**config.mk**
```make
export PLATFORM = asap7
export DESIGN_NAME = seg_scan_driver_flat
export DESIGN_NICKNAME = d
export VERILOG_FILES = /design/src/rtl/seg_scan_driver_if.sv /design/src/rtl/seg_scan_driver.sv /design/src/flat_wrapper.sv
export SDC_FILE = /design/constraint.sdc
export NUM_CORES = 1
export LEC_CHECK = 0
export BUFFER_PORTS_ARGS = -buffer_cell BUFx2_ASAP7_75t_R
export CAP_MARGIN = 20
export CORE_MARGIN = 1
export CORE_UTILIZATION = 58
export CORNER = BC
export DETAILED_ROUTE_END_ITERATION = 8
export PLACE_DENSITY = 0.86
export SYNTH_ARGS = -nofsm -noshare
export SYNTH_HDL_FRONTEND = slang
export SYNTH_SLANG_ARGS = --single-unit
```
**constraint.sdc**
```tcl
# times in ps, capacitances in fF
create_clock -name clk_500hz -period 324 [get_ports clk_500hz]
set_input_delay 81 -clock clk_500hz [delete_from_list [all_inputs] [get_ports clk_500hz]]
set_output_delay 81 -clock clk_500hz [all_outputs]
set_load 1 [all_outputs]
```
**src/rtl/seg_scan_driver_if.sv**
```systemverilog
// Signal bundle between the ring-counter/display-control side and the 7-segment scan driver.
// The master modport is the driving side; the slave modport is the scan driver.
interface seg_scan_driver_if;
  logic [3:0]  digit_sel;
  logic [15:0] data_in;
  logic [3:0]  dp_in;
  logic        load;
  logic        blank_lz;
  logic [3:0]  blink_en;
  logic        busy;
  logic        frame_start;
  logic [3:0]  an;
  logic [6:0]  seg;
  logic        dp;

  modport master (
    output digit_sel, data_in, dp_in, load, blank_lz, blink_en,
    input  busy, frame_start, an, seg, dp
  );

  modport slave (
    input  digit_sel, data_in, dp_in, load, blank_lz, blink_en,
    output busy, frame_start, an, seg, dp
  );
endinterface

```
**src/rtl/seg_scan_driver.sv**
```systemverilog
// Multiplexed 7-segment scan driver with double-buffered value and frame-aligned commit.
// Also handles leading-zero blanking, per-digit blink and blanking on an illegal select.
module seg_scan_driver #(
  parameter int unsigned BLINK_HALF = 31
) (
  input  logic             clk_500hz,
  input  logic             reset_n,
  seg_scan_driver_if.slave bus
);
  localparam int unsigned DATA_W = 16;
  localparam int unsigned DP_W   = 4;
  localparam int unsigned SEG_W  = 7;
  localparam int unsigned CNT_W  = 8;

  localparam logic [DP_W-1:0]  SEL_D3     = 4'b0111;
  localparam logic [DP_W-1:0]  SEL_D2     = 4'b1011;
  localparam logic [DP_W-1:0]  SEL_D1     = 4'b1101;
  localparam logic [DP_W-1:0]  SEL_D0     = 4'b1110;
  localparam logic [SEG_W-1:0] SEG_OFF    = 7'b1111111;
  localparam logic [CNT_W-1:0] BLINK_LAST = CNT_W'(BLINK_HALF - 1);

  typedef struct packed {
    logic [DATA_W-1:0] data;
    logic [DP_W-1:0]   dp;
  } frame_t;

  frame_t             pend_q, pend_d;
  frame_t             disp_q, disp_d;
  logic               pend_v_q, pend_v_d;
  logic [CNT_W-1:0]   blink_cnt_q, blink_cnt_d;
  logic               blink_ph_q, blink_ph_d;
  logic [DP_W-1:0]    an_q, an_d;
  logic [SEG_W-1:0]   seg_q, seg_d;
  logic               dp_q, dp_d;
  logic               frame_start_q, frame_start_d;

  logic               frame_edge;
  logic               sel_legal;
  logic [1:0]         idx;
  logic [3:0]         nib;
  logic               lz_blank;
  logic               blink_blank;

  function automatic logic [SEG_W-1:0] hex_to_seg(input logic [3:0] h);
    logic [SEG_W-1:0] s;
    case (h)
      4'h0: s = 7'b0000001;
      4'h1: s = 7'b1001111;
      4'h2: s = 7'b0010010;
      4'h3: s = 7'b0000110;
      4'h4: s = 7'b1001100;
      4'h5: s = 7'b0100100;
      4'h6: s = 7'b0100000;
      4'h7: s = 7'b0001111;
      4'h8: s = 7'b0000000;
      4'h9: s = 7'b0000100;
      4'hA: s = 7'b0001000;
      4'hB: s = 7'b1100000;
      4'hC: s = 7'b0110001;
      4'hD: s = 7'b1000010;
      4'hE: s = 7'b0110000;
      default: s = 7'b0111000;
    endcase
    return s;
  endfunction

  // Buffering, blink timing and per-digit output; outputs use the post-commit
  // display and phase so a whole frame always shows one consistent value.
  always_comb begin
    pend_d        = pend_q;
    pend_v_d      = pend_v_q;
    disp_d        = disp_q;
    blink_cnt_d   = blink_cnt_q;
    blink_ph_d    = blink_ph_q;
    sel_legal     = 1'b1;
    idx           = 2'd0;
    lz_blank      = 1'b0;

    frame_edge = (bus.digit_sel == SEL_D3);

    if (frame_edge && pend_v_q) begin
      disp_d   = pend_q;
      pend_v_d = 1'b0;
    end
    if (bus.load) begin
      pend_d   = '{data: bus.data_in, dp: bus.dp_in};
      pend_v_d = 1'b1;
    end

    if (frame_edge) begin
      if (blink_cnt_q == BLINK_LAST) begin
        blink_cnt_d = '0;
        blink_ph_d  = ~blink_ph_q;
      end else begin
        blink_cnt_d = blink_cnt_q + CNT_W'(1);
      end
    end

    case (bus.digit_sel)
      SEL_D3:  idx = 2'd3;
      SEL_D2:  idx = 2'd2;
      SEL_D1:  idx = 2'd1;
      SEL_D0:  idx = 2'd0;
      default: sel_legal = 1'b0;
    endcase

    nib = disp_d.data[{idx, 2'b00} +: 4];
    case (idx)
      2'd3:    lz_blank = (disp_d.data[15:12] == 4'h0);
      2'd2:    lz_blank = (disp_d.data[15:8]  == 8'h00);
      2'd1:    lz_blank = (disp_d.data[15:4]  == 12'h000);
      default: lz_blank = 1'b0;
    endcase
    lz_blank    = lz_blank && bus.blank_lz;
    blink_blank = bus.blink_en[idx] && blink_ph_d;

    an_d          = sel_legal ? bus.digit_sel : 4'b1111;
    seg_d         = (!sel_legal || lz_blank || blink_blank) ? SEG_OFF : hex_to_seg(nib);
    dp_d          = !(sel_legal && !blink_blank && disp_d.dp[idx]);
    frame_start_d = frame_edge;
  end

  always_ff @(posedge clk_500hz or negedge reset_n) begin
    if (!reset_n) begin
      pend_q        <= '0;
      pend_v_q      <= 1'b0;
      disp_q        <= '0;
      blink_cnt_q   <= '0;
      blink_ph_q    <= 1'b0;
      an_q          <= 4'b1111;
      seg_q         <= SEG_OFF;
      dp_q          <= 1'b1;
      frame_start_q <= 1'b0;
    end else begin
      pend_q        <= pend_d;
      pend_v_q      <= pend_v_d;
      disp_q        <= disp_d;
      blink_cnt_q   <= blink_cnt_d;
      blink_ph_q    <= blink_ph_d;
      an_q          <= an_d;
      seg_q         <= seg_d;
      dp_q          <= dp_d;
      frame_start_q <= frame_start_d;
    end
  end

  assign bus.busy        = pend_v_q;
  assign bus.frame_start = frame_start_q;
  assign bus.an          = an_q;
  assign bus.seg         = seg_q;
  assign bus.dp          = dp_q;
endmodule

```
**src/flat_wrapper.sv**
```systemverilog
// flat-port wrapper written by rule: the top's interface ports become plain ports
module seg_scan_driver_flat 
#(
  parameter int unsigned BLINK_HALF = 31
)
  (clk_500hz, reset_n, bus_digit_sel, bus_data_in, bus_dp_in, bus_load, bus_blank_lz, bus_blink_en, bus_busy, bus_frame_start, bus_an, bus_seg, bus_dp);
  seg_scan_driver_if bus_i ();
  input  logic clk_500hz;
  input  logic reset_n;
  input wire logic [$bits(bus_i.digit_sel)-1:0] bus_digit_sel;
  input wire logic [$bits(bus_i.data_in)-1:0] bus_data_in;
  input wire logic [$bits(bus_i.dp_in)-1:0] bus_dp_in;
  input wire logic [$bits(bus_i.load)-1:0] bus_load;
  input wire logic [$bits(bus_i.blank_lz)-1:0] bus_blank_lz;
  input wire logic [$bits(bus_i.blink_en)-1:0] bus_blink_en;
  output wire logic [$bits(bus_i.busy)-1:0] bus_busy;
  output wire logic [$bits(bus_i.frame_start)-1:0] bus_frame_start;
  output wire logic [$bits(bus_i.an)-1:0] bus_an;
  output wire logic [$bits(bus_i.seg)-1:0] bus_seg;
  output wire logic [$bits(bus_i.dp)-1:0] bus_dp;
  assign bus_i.digit_sel = bus_digit_sel;
  assign bus_i.data_in = bus_data_in;
  assign bus_i.dp_in = bus_dp_in;
  assign bus_i.load = bus_load;
  assign bus_i.blank_lz = bus_blank_lz;
  assign bus_i.blink_en = bus_blink_en;
  assign bus_busy = bus_i.busy;
  assign bus_frame_start = bus_i.frame_start;
  assign bus_an = bus_i.an;
  assign bus_seg = bus_i.seg;
  assign bus_dp = bus_i.dp;
  seg_scan_driver #(.BLINK_HALF(BLINK_HALF)) u_core (.clk_500hz(clk_500hz), .reset_n(reset_n), .bus(bus_i));
endmodule
```
After elaboration in Yosys (flattened, before gate mapping)
Memory sizes are Yosys's and may differ from the RTL's.
Cells that the tools add are included.
{ "word_totals": {"register_bits": 63, "latchBits": 0, "mem_bits_rw": 0, "mem_bits_ro": 112, "in_bits": 32, "mem_count": 1} }
{ "classes": {"addsub": 1, "n_mul": 0, "n_div": 0, "order_cmp": 1, "n_eq_ne": 8, "shift": 1, "n_mux": 15, "n_bitwise": 1, "reduce_logical": 15} }
{ "mem_list": {"columns": ["memory", "depth", "word_bits", "rd", "rd_clocked_by_memory_dff", "write_ports", "line", "rtl"], "rows": [
  ["(name not given)", 16, 7, 1, 0, 0, "seg_scan_driver.sv:46", "case (h)"]
]} }
{ "op_table": {"columns": ["cell", "n"], "rows": [
  ["$mux W20", 1],
  ["$shiftx A16 B5 Y4", 1],
  ["$eq A4 B4 Y1 const B", 3],
  ["$logic_not A12 Y1", 1],
  ["$add A8 B1 Y8 const B", 1],
  ["$eq A8 B5 Y1 const B", 1],
  ["$logic_not A8 Y1", 1],
  ["$mux W8", 1],
  ["$mux W1", 7],
  ["$mux W7", 1],
  ["$pmux W2 S3", 1],
  ["$logic_and A1 B1 Y1", 5],
  ["$bmux W1 S2", 2],
  ["$eq A2 B2 Y1 const B", 2],
  ["$eq A4 B3 Y1 const B", 1],
  ["$logic_not A4 Y1", 1],
  ["$mux W4", 1],
  ["$reduce_or A4 Y1", 1],
  ["$logic_not A1 Y1", 3],
  ["$lt A2 B3 Y1 const B", 1],
  ["$pmux W1 S3", 1],
  ["$eq A2 B1 Y1 const B", 1],
  ["$logic_or A1 B1 Y1", 2],
  ["$reduce_bool A2 Y1", 1],
  ["$not A1 Y1", 1]
]} }

Depth between registers and ports, before layout
Gate-level depths: netlist of run 1.
{ "logic_depth": {"ltp_word": 9, "ltp_mapped": 10, "depth_no_buf": 8} }

Worst setup path before layout of run 1
Ideal clock, no wire load.
{ "synth_timing": {"path_kind": "input-to-reg", "start": "input bus_digit_sel[0]", "end": "register u_core.blink_cnt_q[7]", "arrival_time_ps": 257.8, "required_time_ps": 309.3, "path_slack_ps": 51.5, "stages": 8, "cell_sequence": "AND2x4 AND3x2 INVx2 BUFx6f OR5x1 OR2x2 OR3x1 XOR2x2"} }
{ "synth_via": {"elab_chain_len": 1} }
{ "synth_lines": {"columns": ["item", "line", "rtl"], "rows": [
  ["start: declaration", "flat_wrapper.sv:10", "input wire logic [$bits(bus_i.digit_sel)-1:0] bus_digit_sel;"],
  ["$eq A4 B3 Y1", "seg_scan_driver.sv:79", "frame_edge = (bus.digit_sel == SEL_D3);"],
  ["end signal: assignment", "seg_scan_driver.sv:138", "blink_cnt_q <= blink_cnt_d;"],
  ["end: declaration", "seg_scan_driver.sv:30", "logic [CNT_W-1:0] blink_cnt_q, blink_cnt_d;"]
]} }
No other way between the ends.
A chain may end at the register's enable or synchronous reset.

Worst setup path in the final report of run 1
{ "layout_timing": {"start": "input bus_digit_sel[1]", "end": "register u_core.seg_q[5], in the netlist u_core.bus.seg[5]"} }
{ "layout_via": {"elab_chain_len": 9} }
{ "layout_lines": {"columns": ["item", "line", "rtl"], "rows": [
  ["parallel branches: the longest is 8 deep, another holds $mem_v2 Z16 W7", null, null],
  ["$mux W7 (*)", "seg_scan_driver.sv:118", "seg_d = (!sel_legal || lz_blank || blink_blank) ? SEG_OFF : hex_to_seg(nib);"],
  ["net u_core.seg_d[5]", "seg_scan_driver.sv:33", "logic [SEG_W-1:0] seg_q, seg_d;"],
  ["end signal: assignment", "seg_scan_driver.sv:141", "seg_q <= seg_d;"],
  ["end: declaration", "seg_scan_driver.sv:33", null]
]} }
Mark *: on every way through the listed nets, which the timed path passes. The select of a mux whose other input is x is not followed.

==> results of run 1 <==
## cell families (layout without fill, tap and decap cells)
kind of cell | Yosys count | in the layout
AO/OA/AOI/OAI | 92 | 92
XOR/XNOR | 4 | 4
adder cells (fa/ha/maj) | 1 | 1
buffers and inverters | 51 | 100
flip-flops | 63 | 63
other | 1 | 63
AND/OR/NAND/NOR | 103 | 103
## where the power goes
part	internal, mW	switching (mW)
clock	0.0924	0.103
combinational	0.109	0.109
sequential	0.327	0.0476
total	0.528	0.259
## worst max-delay path, delay by kind of cell
| family | cells | cell delay, ps |
|---|---|---|
| buf+inv | 2 | 31 |
| compound gates | 4 | 107 |
| simple gates | 3 | 74 |
## cell usage after synthesis, types with 5 or more instances
cell type and n:
INVx1_ASAP7_75t_R 28, BUFx6f_ASAP7_75t_R 5, BUFx2_ASAP7_75t_R 11, AND5x1_ASAP7_75t_R 12
NOR2x1_ASAP7_75t_R 17, OA211x2_ASAP7_75t_R 9, AND2x2_ASAP7_75t_R 18, AND3x1_ASAP7_75t_R 14
AO221x1_ASAP7_75t_R 10, NAND2x1_ASAP7_75t_R 16, OR4x1_ASAP7_75t_R 6, AOI21x1_ASAP7_75t_R 12
DFFASRHQNx1_ASAP7_75t_R 63, OR3x1_ASAP7_75t_R 8, OA21x2_ASAP7_75t_R 11, AO21x1_ASAP7_75t_R 31
## per-stage QoR
stage,util,power (mW)
detailed placement,0.684,0.598
CTS,0.702,0.786
finish,0.702,0.787
global route,0.702,0.812
floorplan,-,0.563
global placement,0.684,0.593
## metal layers
metal  vias up  track usage  wire length (µm)
M4          31       0.0323                96
M3         200        0.170               415
M2        1810        0.192               280
M7           -            0                 0
M6           0            0                 0
M1        1267            -                 -
M5           0       0.0356                31
## registers in the layout, indices dropped and copies added (netlist names)
register,cells
u_core.disp_q,20
u_core.pend_q,20
u_core.blink_cnt_q,8
u_core.bus.seg,7
u_core.bus.an,4
u_core.blink_ph_q,1
u_core.bus.busy,1
u_core.bus.dp,1
u_core.bus.frame_start,1
## cell usage in the layout (no fill, tap or decap), drive strengths merged, types with 5 or more instances in the layout
cell	count
BUF	66
DFFASRHQN	63
TIEHI	63
INV	34
AO21	32
AND2	19
NOR2	17
NAND2	16
AND3	15
AND5	12
AOI21	12
OA21	11
AO221	10
OA211	9
OR3	8
OR4	6
AO22	5
## worst max-delay path by stage
stage / cells past startpoint / slack [ps] / startpoint / endpoint
final: 9 / 57 / bus_digit_sel[1] / u_core.bus.seg[5]
after global routing: 9 / 55 / bus_digit_sel[1] / u_core.bus.seg[5]
after CTS: 9 / 60 / bus_digit_sel[1] / u_core.bus.seg[5]
after detailed placement: 9 / 15 / bus_digit_sel[1] / u_core.bus.seg[5]
after global placement: 9 / 18 / bus_digit_sel[1] / u_core.bus.seg[5]
after floorplan: 8 / 52 / bus_digit_sel[0] / u_core.blink_cnt_q[7]
## layout make-up
cell class / instances / area (µm²) / area share
Sequential cell: 63 / 23.9 / 0.421
Multi-Input combinational cell: 200 / 21.1 / 0.372
Timing Repair Buffer: 53 / 4.10 / 0.0722
Tie cell: 63 / 2.76 / 0.0485
Tap cell: 66 / 1.92 / 0.0339
Inverter: 32 / 1.52 / 0.0267
Clock buffer: 13 / 1.31 / 0.0231
Clock inverter: 2 / 0.160 / 0.00283
==> tab_implementation.tex, run 1 <==
\begin{tabular}{lr}
\hline
Metric & Value \\
\hline
\multicolumn{2}{l}{\textbf{Route}} \\
\quad Router iterations before antenna repair & 4 \\
\quad First-iteration detailed-routing DRC count & 122 \\
\quad Remaining routing DRC violations & 0 \\
\quad Vias per Instance & 6.72 \\
\quad Post-route antenna net violation count & 0 \\
\quad Wire length per cell & 1.67 µm \\
\quad Via count & 3308 \\
\quad Wire length reported by the detailed router & 824 µm \\
\multicolumn{2}{l}{\textbf{Timing}} \\
\quad Slew of the pin with the lowest slew margin & 120 ps \\
\quad Setup skew after layout & just over 4 ps \\
\quad Worst hold slack after final layout & between 40 and 50 ps \\
\quad Slew HR & 0.625 \\
\quad Final count of pins violating max slew & 0 \\
\quad Final Cycle Share & 0.826 \\
\quad Final Hold Violating Endpoints & 0 \\
\quad Setup slack of the critical path after layout & approximately 57 ps \\
\quad Sum of negative setup slack & 0 ps \\
\quad Number of endpoints failing setup at the final stage & 0 \\
\quad Minimum clock period & between 200 and 300 ps \\
\quad FMAX & between 3 and 4 GHz \\
\quad RSZ-0062 raised after global routing & false \\
\multicolumn{2}{l}{\textbf{Run}} \\
\quad Count of max-cap constraint violations & 0 \\
\multicolumn{2}{l}{\textbf{GRT}} \\
\quad All-Layer GR Usage & 0.0873 \\
\quad Total congestion overflow after global routing & 0 \\
\quad Number of global-route vias before repair & 3069 \\
\quad Pin count of the biggest net entering global routing & 37 \\
\quad Global-route wire length before repair & 1400 µm \\
\multicolumn{2}{l}{\textbf{Die}} \\
\quad Die area & 124 µm² \\
\quad FP Rows & 33 \\
\quad Ports placed on the boundary & 46 \\
\quad Width of the chip & around 11 µm \\
\quad Die Ht & 11.1 µm \\
\quad Core region area & around 81 µm² \\
\quad Starting density of the core & 0.598 \\
\multicolumn{2}{l}{\textbf{Final layout}} \\
\quad Fin nets & about 450 \\
\quad Synth-to-layout area growth & 17.3\% \\
\quad Share of layout cells above drive strength 1 & 0.296 \\
\quad Area of all placed cells without fillers & around 57 µm² \\
\quad Count of antenna diodes in the layout & 0 \\
\quad Non-filler cells in the finished layout & 492 \\
\quad Number of fill cells & around 430 \\
\multicolumn{2}{l}{\textbf{Place}} \\
\quad GP Congestion & 0.575 \\
\quad DPL Wire Length & 633 µm \\
\quad Area after detailed placement & 55.3 µm² \\
\quad Count of placed standard cells including taps & 477 \\
\quad Count of input and output buffers & 45 \\
\quad Setup WS pre-CTS & 14.5 ps \\
\multicolumn{2}{l}{\textbf{Synth}} \\
\quad Predominant post-synthesis flop cell & DFFASRHQNx1\_ASAP7\_75t\_R \\
\quad Total standard cell area after synthesis & about 48 µm² \\
\quad Combinational family with the most area after synthesis & compound AO/OA/AOI/OAI gates \\
\quad Biggest area consumer among synthesized cells & DFFASRHQNx1\_ASAP7\_75t\_R \\
\quad Total of flip-flops plus latches after synthesis & 63 \\
\quad Synth Instances & 315 \\
\quad Compound-Gate Fraction of Synth Area & 0.219 \\
\quad Yosys warnings & 1 \\
\quad Post-Synthesis Mean Instance Area & 0.154 µm² \\
\quad Adder-cell area share of the yosys netlist & 0.00271 \\
\quad Synthesized-area fraction occupied by xor and xnor cells & 0.0133 \\
\quad Synth async-reset ratio & 1.00 \\
\quad Fraction of the yosys area taken by sequential cells & 0.494 \\
\quad Post-synthesis cell type count & 38 \\
\quad Top post-synthesis cells by area & DFFASRHQNx1\_ASAP7\_75t\_R, AO21x1\_ASAP7\_75t\_R, AND2x2\_ASAP7\_75t\_R \\
\quad Share of Yosys cell area claimed by the top area cell type & 0.494 \\
\quad Area share of and/or/nand/nor cells after synthesis & 0.202 \\
\multicolumn{2}{l}{\textbf{Power and ir drop}} \\
\quad Leak Pwr & around 28 nW \\
\quad Power per unit of standard cell area & 13900 nW/µm² \\
\quad Largest vdd supply drop & 3.49 mV \\
\multicolumn{2}{l}{\textbf{Clock tree}} \\
\quad H-tree depth reported by CTS & 3 \\
\quad Worst skew pair latency & 46 ps \\
\quad Clock Tree Buf Depth & 2 \\
\quad Clock tree from TritonCTS & built \\
\quad Post-CTS Hold Fix Bufs & 0 \\
\quad Setup Buffers After CTS & 0 \\
\quad Resize count post-CTS & 0 \\
\quad Root buffer selected by CTS & BUFx2\_ASAP7\_75t\_R \\
\quad TritonCTS sink count & 63 \\
\quad Num CTS Buffers & 9 \\
\quad Reg clk slew, reported paths & roughly 23 ps \\
\multicolumn{2}{l}{\textbf{Critical path}} \\
\quad Worst EP arrival & 298 ps \\
\quad Biggest cell delay along the critical path & 42 ps \\
\quad Capturing element type of the critical path & register \\
\quad Crit-path cells & BUFx2, AND2x4, AND3x1, INVx4, AO221x1, AO22x1, OA21x2, NOR3x1, AO211x2 \\
\quad Reg2Reg Setup Slack & 77 ps \\
\quad Critical-path cell with the highest stage delay & AND3x1\_ASAP7\_75t\_R \\
\quad Endpoint required time on the critical path & 354 ps \\
\quad Register-to-Register Path Depth & 7 \\
\quad Worst reg2reg startpoint & u\_core.bus.busy \\
\quad Setup crit start kind & input pin \\
\quad Critical setup path kind & input pin to register \\
\quad Biggest fanout along the worst timing path & 14 \\
\quad FF-to-FF End & u\_core.bus.seg[3] \\
\multicolumn{2}{l}{\textbf{Worst hold path}} \\
\quad Number of cells on the worst hold path & 1 \\
\quad Terminating pin of the worst hold path & u\_core.disp\_q[6] \\
\quad Worst hold path class & register to register \\
\quad Worst min-delay path startpoint & u\_core.disp\_q[6] \\
\multicolumn{2}{l}{\textbf{Run status}} \\
\quad Run status & complete, no violations \\
\hline
\end{tabular}
Note: power is estimated with default switching activity, not from simulation.
==> run 2, diff against run 1 <==
Clock period 324 ps to 260 ps, I/O delays scaled along.
==> run 2 against run 1 <==
Compared with the run above:
- count of clock-buffer cells in the layout down 3
- register-to-register slack got worse by 57 ps
- clock skew hardly changed
- die area unchanged
- clock power grew 21%
- worst setup slack got worse by 36 ps
==> tab_implementation.tex, run 2 (synthesis results as in run 1) <==
\begin{tabular}{lr}
\hline
Metric & Value \\
\hline
\multicolumn{2}{l}{\textbf{Run status}} \\
\quad Run status & complete, no violations (unchanged) \\
\multicolumn{2}{l}{\textbf{Place}} \\
\quad Area after detailed placement & 58.4 µm² (was 55.3 µm²) \\
\quad Count of input and output buffers & 45 (unchanged) \\
\quad DPL Wire Length & 675 µm (was 633 µm) \\
\quad Count of placed standard cells including taps & 510 (was 477) \\
\quad GP Congestion & 0.578 (was 0.575) \\
\multicolumn{2}{l}{\textbf{Clock tree}} \\
\quad TritonCTS sink count & 63 (unchanged) \\
\quad Setup Buffers After CTS & 0 (unchanged) \\
\quad Clock tree from TritonCTS & built (unchanged) \\
\quad Post-CTS Hold Fix Bufs & 0 (unchanged) \\
\quad H-tree depth reported by CTS & 3 (unchanged) \\
\quad Reg clk slew, reported paths & 26 ps (was 23 ps) \\
\quad Resize count post-CTS & 0 (unchanged) \\
\quad Num CTS Buffers & 9 (unchanged) \\
\quad Clock Tree Buf Depth & 2 (unchanged) \\
\quad Root buffer selected by CTS & BUFx2\_ASAP7\_75t\_R (unchanged) \\
\quad Worst skew pair latency & 47 ps (was 46 ps) \\
\multicolumn{2}{l}{\textbf{Die}} \\
\quad Die Ht & 11.1 µm (unchanged) \\
\quad Width of the chip & 11.1 µm (unchanged) \\
\quad Starting density of the core & 0.598 (unchanged) \\
\quad Ports placed on the boundary & 46 (unchanged) \\
\quad Die area & 124 µm² (unchanged) \\
\quad Core region area & 80.8 µm² (unchanged) \\
\quad FP Rows & 33 (unchanged) \\
\multicolumn{2}{l}{\textbf{Critical path}} \\
\quad Biggest fanout along the worst timing path & 14 (unchanged) \\
\quad Critical setup path kind & register to register (was input pin to register) \\
\quad Worst reg2reg startpoint & u\_core.bus.busy (unchanged) \\
\quad Endpoint required time on the critical path & 293 ps (was 354 ps) \\
\quad Startpoint of the worst setup timing path & u\_core.bus.busy (was bus\_digit\_sel[1]) \\
\quad Capturing element type of the critical path & register (unchanged) \\
\quad Worst EP arrival & 273 ps (was 298 ps) \\
\quad Setup crit start kind & register (was input pin) \\
\multicolumn{2}{l}{\textbf{Timing}} \\
\quad Setup skew after layout & 4.02 ps (about the same) \\
\quad Slew HR & 0.628 (was 0.625) \\
\quad Final Hold Violating Endpoints & 0 (unchanged) \\
\quad RSZ-0062 raised after global routing & false (unchanged) \\
\quad Final Cycle Share & 0.921 \\
\quad FMAX & 4.18 GHz \\
\quad Sum of negative setup slack & 0 ps (unchanged) \\
\quad Final count of pins violating max slew & 0 (unchanged) \\
\quad Slew of the pin with the lowest slew margin & 119 ps (was 120 ps) \\
\quad Minimum clock period & 239 ps \\
\quad Number of endpoints failing setup at the final stage & 0 (unchanged) \\
\multicolumn{2}{l}{\textbf{Final layout}} \\
\quad Non-filler cells in the finished layout & 526 (was 492) \\
\quad Area of all placed cells without fillers & 59.8 µm² (was 56.8 µm²) \\
\quad Finished Core Util & 0.740 (was 0.702) \\
\quad Top library cells by usage in the layout, fill and taps aside & DFFASRHQNx1\_ASAP7\_75t\_R, TIEHIx1\_ASAP7\_75t\_R, BUFx2\_ASAP7\_75t\_R (unchanged) \\
\quad Synth-to-layout area growth & 23.7\% (was 17.3\%) \\
\quad Top Registers & u\_core.disp\_q: 20 flops, u\_core.pend\_q: 20 flops, u\_core.blink\_cnt\_q: 8 flops (unchanged) \\
\quad Share of layout cells above drive strength 1 & 0.348 (was 0.296) \\
\quad Fin nets & 487 (was 454) \\
\quad Count of antenna diodes in the layout & 0 (unchanged) \\
\multicolumn{2}{l}{\textbf{Route}} \\
\quad First-iteration detailed-routing DRC count & 101 (was 122) \\
\quad Router iterations before antenna repair & 4 (unchanged) \\
\quad Total length of routed M4 wires & 100 µm (was 96 µm) \\
\quad Post-route antenna net violation count & 0 (unchanged) \\
\quad Wire length on M2 & 291 µm (was 280 µm) \\
\quad Remaining routing DRC violations & 0 (unchanged) \\
\quad Wire length per cell & 1.64 µm (was 1.67 µm) \\
\quad Via count & 3438 (was 3308) \\
\quad Amount of wire on M3 after detailed routing & 444 µm (was 415 µm) \\
\quad Vias per Instance & 6.54 (was 6.72) \\
\quad Wire length reported by the detailed router & 865 µm (was 824 µm) \\
\multicolumn{2}{l}{\textbf{Run}} \\
\quad Count of max-cap constraint violations & 0 (unchanged) \\
\multicolumn{2}{l}{\textbf{Power and ir drop}} \\
\quad Largest vdd supply drop & 4.26 mV (was 3.49 mV) \\
\quad Leak Pwr & 31.5 nW (was 27.9 nW) \\
\quad Power per unit of standard cell area & 16800 nW/µm² (was 13900 nW/µm²) \\
\multicolumn{2}{l}{\textbf{Worst hold path}} \\
\quad Worst min-delay path startpoint & bus\_dp\_in[0] (was u\_core.disp\_q[6]) \\
\quad Worst hold path class & input pin to register (was register to register) \\
\multicolumn{2}{l}{\textbf{GRT}} \\
\quad Pin count of the biggest net entering global routing & 34 (was 37) \\
\quad All-Layer GR Usage & 0.0919 (was 0.0873) \\
\quad Global-route wire length before repair & 1460 µm (was 1400 µm) \\
\quad Total congestion overflow after global routing & 0 (unchanged) \\
\quad Number of global-route vias before repair & 3195 (was 3069) \\
\hline
\end{tabular}
## run 2: final timing paths
kind	endpoint	slack, ps	cells after the start
hold reg to reg	u_core.disp_q[2]	41	1
setup reg to reg	u_core.bus.seg[1]	21	7
max in group asynchronous	u_core.disp_q[5]	159	2
min in group asynchronous	u_core.blink_cnt_q[3]	33	1
setup / recovery	u_core.bus.seg[1]	21	7
hold / removal	u_core.pend_q[0]	27	2
## run 2: layout make-up
type | instances | area, µm²
Timing Repair Buffer | 86 | 7.22
Sequential cell | 63 | 23.9
Inverter | 32 | 1.52
Clock inverter | 6 | 0.525
Fill cell | 390 | 21.0
Multi-Input combinational cell | 200 | 21.1
Clock buffer | 10 | 0.889
Tie cell | 63 | 2.76
Tap cell | 66 | 1.92
## run 2: critical path, cell delays in order, from the launching register on
cell                     delay, ps
DFFASRHQNx1_ASAP7_75t_R         45
INVx1_ASAP7_75t_R               31
AND5x1_ASAP7_75t_R              35
AO21x1_ASAP7_75t_R              21
AOI22x1_ASAP7_75t_R             16
NAND2x1_ASAP7_75t_R             31
MAJx2_ASAP7_75t_R               27
AO221x1_ASAP7_75t_R             18
## run 2: report_power, final
part / total, mW / internal [mW] / switching, mW
combinational: 0.313 / 0.161 / 0.152
sequential: 0.459 / 0.407 / 0.0515
clock: 0.235 / 0.0877 / 0.148
total: 1.01 / 0.656 / 0.351
## run 2: per-layer routing
layer / share of wire / GRT usage
M2: 0.34 / 0.187
M3: 0.51 / 0.192
M4: 0.12 / 0.0398
M5: 0.035 / 0.0312
M6: 0 / 0
M7: 0 / 0
## run 2: stage by stage
step	power, mW	hold slack (ps)	setup slack [ps]
final	1.01	26.8	20.7
after global routing	1.04	22.4	14.9
after CTS	1.01	25.8	22.9
after detailed placement	0.779	39.3	-10.9
after global placement	0.772	39.8	-8.73
after floorplan	0.702	36.6	3.52
==> run 3, diff against run 2 <==
Settings changed: CORE_UTILIZATION 58 to 63, PLACE_DENSITY 0.86 to 0.92.
Clock period 260 ps to 290 ps, I/O delays scaled along.
==> run 3 against run 2 <==
Compared with the run above:
- global-route usage rose by 0.92 points
- total power fell by 7.9%
- worst setup slack improved by 23 ps
- sequential power fell by 8.5%
- wire length rose by 2.2%
- first-iteration DRC count rose by 5.0%
- count of clock-buffer cells in the layout rose by 4
- worst hold slack improved by 9.6 ps
- critical endpoint unchanged
==> tab_implementation.tex, run 3 (synthesis results as in run 1) <==
\begin{tabular}{lr}
\hline
Metric & Value \\
\hline
\multicolumn{2}{l}{\textbf{Critical path}} \\
\quad Biggest cell delay along the critical path & 45 ps (about the same) \\
\quad Buffering stage count on the worst path with inverters included & 1 (unchanged) \\
\quad Capturing element type of the critical path & register (unchanged) \\
\quad Depth of the critical timing path with buffers and inverters included & 7 (unchanged) \\
\quad Crit path max-delay family & simple AND/OR/NAND/NOR gates (unchanged) \\
\quad Biggest fanout along the worst timing path & 14 (unchanged) \\
\quad Reg2Reg Setup Slack & 44 ps (was 21 ps) \\
\quad Setup crit start kind & register (unchanged) \\
\quad Endpoint required time on the critical path & 321 ps (was 293 ps) \\
\quad Setup crit end & u\_core.bus.seg[1] (unchanged) \\
\quad Critical-path cell with the highest stage delay & DFFASRHQNx1\_ASAP7\_75t\_R (unchanged) \\
\quad Critical setup path kind & register to register (unchanged) \\
\quad Startpoint of the worst setup timing path & u\_core.bus.busy (unchanged) \\
\quad Worst reg2reg startpoint & u\_core.bus.busy (unchanged) \\
\quad Worst EP arrival & 278 ps (was 273 ps) \\
\quad Register-to-Register Path Depth & 7 (unchanged) \\
\quad Crit-path cells & INVx1, AND5x1, AO21x1, AOI22x1, NAND2x1, MAJx2, AO221x1 (unchanged) \\
\quad FF-to-FF End & u\_core.bus.seg[1] (unchanged) \\
\multicolumn{2}{l}{\textbf{Timing}} \\
\quad Final Cycle Share & 0.850 (was 0.921) \\
\quad Worst hold slack after final layout & 36.3 ps (was 26.8 ps) \\
\quad Sum of negative setup slack & 0 ps (unchanged) \\
\quad Slew of the pin with the lowest slew margin & 106 ps (was 119 ps) \\
\quad Final Hold Violating Endpoints & 0 (unchanged) \\
\quad RSZ-0062 raised after global routing & false (unchanged) \\
\quad Setup skew after layout & 3.46 ps (was 4.02 ps) \\
\quad Minimum clock period & 246 ps (was 239 ps) \\
\quad Number of endpoints failing setup at the final stage & 0 (unchanged) \\
\quad Slew HR & 0.669 (was 0.628) \\
\quad Setup slack of the critical path after layout & 43.5 ps (was 20.7 ps) \\
\quad Final count of pins violating max slew & 0 (unchanged) \\
\quad FMAX & 4.06 GHz (was 4.18 GHz) \\
\multicolumn{2}{l}{\textbf{Power and ir drop}} \\
\quad Leak Pwr & 28.8 nW (was 31.5 nW) \\
\quad Largest vdd supply drop & 3.73 mV (was 4.26 mV) \\
\quad Power per unit of standard cell area & 16100 nW/µm² (was 16800 nW/µm²) \\
\multicolumn{2}{l}{\textbf{Clock tree}} \\
\quad Clock tree from TritonCTS & built (unchanged) \\
\quad Setup Buffers After CTS & 0 (unchanged) \\
\quad Clock Tree Buf Depth & 2 (unchanged) \\
\quad H-tree depth reported by CTS & 3 (unchanged) \\
\quad Root buffer selected by CTS & BUFx2\_ASAP7\_75t\_R (unchanged) \\
\quad Reg clk slew, reported paths & 23 ps (was 26 ps) \\
\quad Worst skew pair latency & 45 ps (was 47 ps) \\
\quad Num CTS Buffers & 9 (unchanged) \\
\quad TritonCTS sink count & 63 (unchanged) \\
\quad Resize count post-CTS & 0 (unchanged) \\
\quad Post-CTS Hold Fix Bufs & 0 (unchanged) \\
\multicolumn{2}{l}{\textbf{GRT}} \\
\quad Number of global-route vias before repair & 3188 (was 3195) \\
\quad Pin count of the biggest net entering global routing & 38 (was 34) \\
\quad Total congestion overflow after global routing & 0 (unchanged) \\
\quad All-Layer GR Usage & 0.101 (was 0.0919) \\
\quad Global-route wire length before repair & 1460 µm (about the same) \\
\multicolumn{2}{l}{\textbf{Die}} \\
\quad Die Ht & 10.8 µm (was 11.1 µm) \\
\quad Die area & 116 µm² (was 124 µm²) \\
\quad FP Rows & 32 (was 33) \\
\quad Core region area & 75.1 µm² (was 80.8 µm²) \\
\quad Starting density of the core & 0.644 (was 0.598) \\
\quad Ports placed on the boundary & 46 (unchanged) \\
\quad Width of the chip & 10.8 µm (was 11.1 µm) \\
\multicolumn{2}{l}{\textbf{Run}} \\
\quad Count of max-cap constraint violations & 0 (unchanged) \\
\multicolumn{2}{l}{\textbf{Route}} \\
\quad Post-route antenna net violation count & 0 (unchanged) \\
\quad Remaining routing DRC violations & 0 (unchanged) \\
\quad Via count & 3354 (was 3438) \\
\quad Router iterations before antenna repair & 4 (unchanged) \\
\quad Wire length per cell & 1.78 µm (was 1.64 µm) \\
\quad Vias per Instance & 6.75 (was 6.54) \\
\quad First-iteration detailed-routing DRC count & 106 (was 101) \\
\quad Wire length reported by the detailed router & 884 µm (was 865 µm) \\
\multicolumn{2}{l}{\textbf{Place}} \\
\quad Count of input and output buffers & 45 (unchanged) \\
\quad DPL Wire Length & 680 µm (was 675 µm) \\
\quad GP Congestion & 0.584 (was 0.578) \\
\quad Setup WS pre-CTS & 2.38 ps (was -10.9 ps) \\
\multicolumn{2}{l}{\textbf{Final layout}} \\
\quad Finished Core Util & 0.767 (was 0.740) \\
\quad Synth-to-layout area growth & 19.1\% (was 23.7\%) \\
\quad Top library cells by usage in the layout, fill and taps aside & DFFASRHQNx1\_ASAP7\_75t\_R, TIEHIx1\_ASAP7\_75t\_R, BUFx2\_ASAP7\_75t\_R (unchanged) \\
\quad Fin nets & 461 (was 487) \\
\quad Top Registers & u\_core.disp\_q: 20 flops, u\_core.pend\_q: 20 flops, u\_core.blink\_cnt\_q: 8 flops (unchanged) \\
\quad Count of antenna diodes in the layout & 0 (unchanged) \\
\quad Share of layout cells above drive strength 1 & 0.307 (was 0.348) \\
\multicolumn{2}{l}{\textbf{Worst hold path}} \\
\quad Worst hold path class & input pin to register (unchanged) \\
\multicolumn{2}{l}{\textbf{Run status}} \\
\quad Run status & complete, no violations (unchanged) \\
\hline
\end{tabular}
[run 3: routing by layer]
layer | track usage | part of all wire | vias to the layer above | wire length [µm]
M1 | - | - | 1281 | -
M2 | 0.200 | 0.31 | 1802 | 273
M3 | 0.216 | 0.53 | 235 | 470
M4 | 0.0387 | 0.12 | 36 | 104
M5 | 0.0406 | 0.041 | 0 | 36
M6 | 0 | 0 | 0 | 0
M7 | 0 | 0 | - | 0
[run 3: worst min-delay path by stage]
stage / start / to / slack (ps) / cells after the start
after floorplan: u_core.disp_q[2] / u_core.disp_q[2] / 37 / 1
after global placement: u_core.disp_q[2] / u_core.disp_q[2] / 40 / 1
after detailed placement: u_core.disp_q[2] / u_core.disp_q[2] / 39 / 1
after CTS: bus_data_in[2] / u_core.pend_q[6] / 35 / 2
after global routing: bus_data_in[2] / u_core.pend_q[6] / 33 / 2
final: bus_data_in[12] / u_core.pend_q[16] / 36 / 2
[run 3: power by group]
part,internal [mW],switching [mW]
clock,0.143,0.114
combinational,0.126,0.125
sequential,0.365,0.0545
[run 3: layout make-up]
type                    instances  area (µm²)
well taps                      64        1.87
multi-input cells             200        21.1
tie cells                      63        2.76
repair buffers                 60        4.71
fillers                       350        17.5
inverters                      32        1.52
flip-flops and latches         63        23.9
clock inverters                 1      0.0729
clock buffers                  14        1.71
[run 3: per-stage QoR]
stage | power (mW) | area (µm²) | instances
2_1_floorplan | 0.629 | 51.1 | 377
3_3_place_gp | 0.669 | 55.8 | 482
3_5_place_dp | 0.676 | 55.8 | 482
4_1_cts | 0.926 | 57.6 | 497
5_1_grt | 0.954 | 57.6 | 497
6_report | 0.928 | 57.6 | 497
[run 3: worst reg2reg max path, stage delays in order, from the launching register on]
cell and delay [ps]:
DFFASRHQNx1_ASAP7_75t_R 45, INVx1_ASAP7_75t_R 32, AND5x1_ASAP7_75t_R 38, AO21x1_ASAP7_75t_R 22, AOI22x1_ASAP7_75t_R 19, NAND2x1_ASAP7_75t_R 32
MAJx2_ASAP7_75t_R 28, AO221x1_ASAP7_75t_R 18
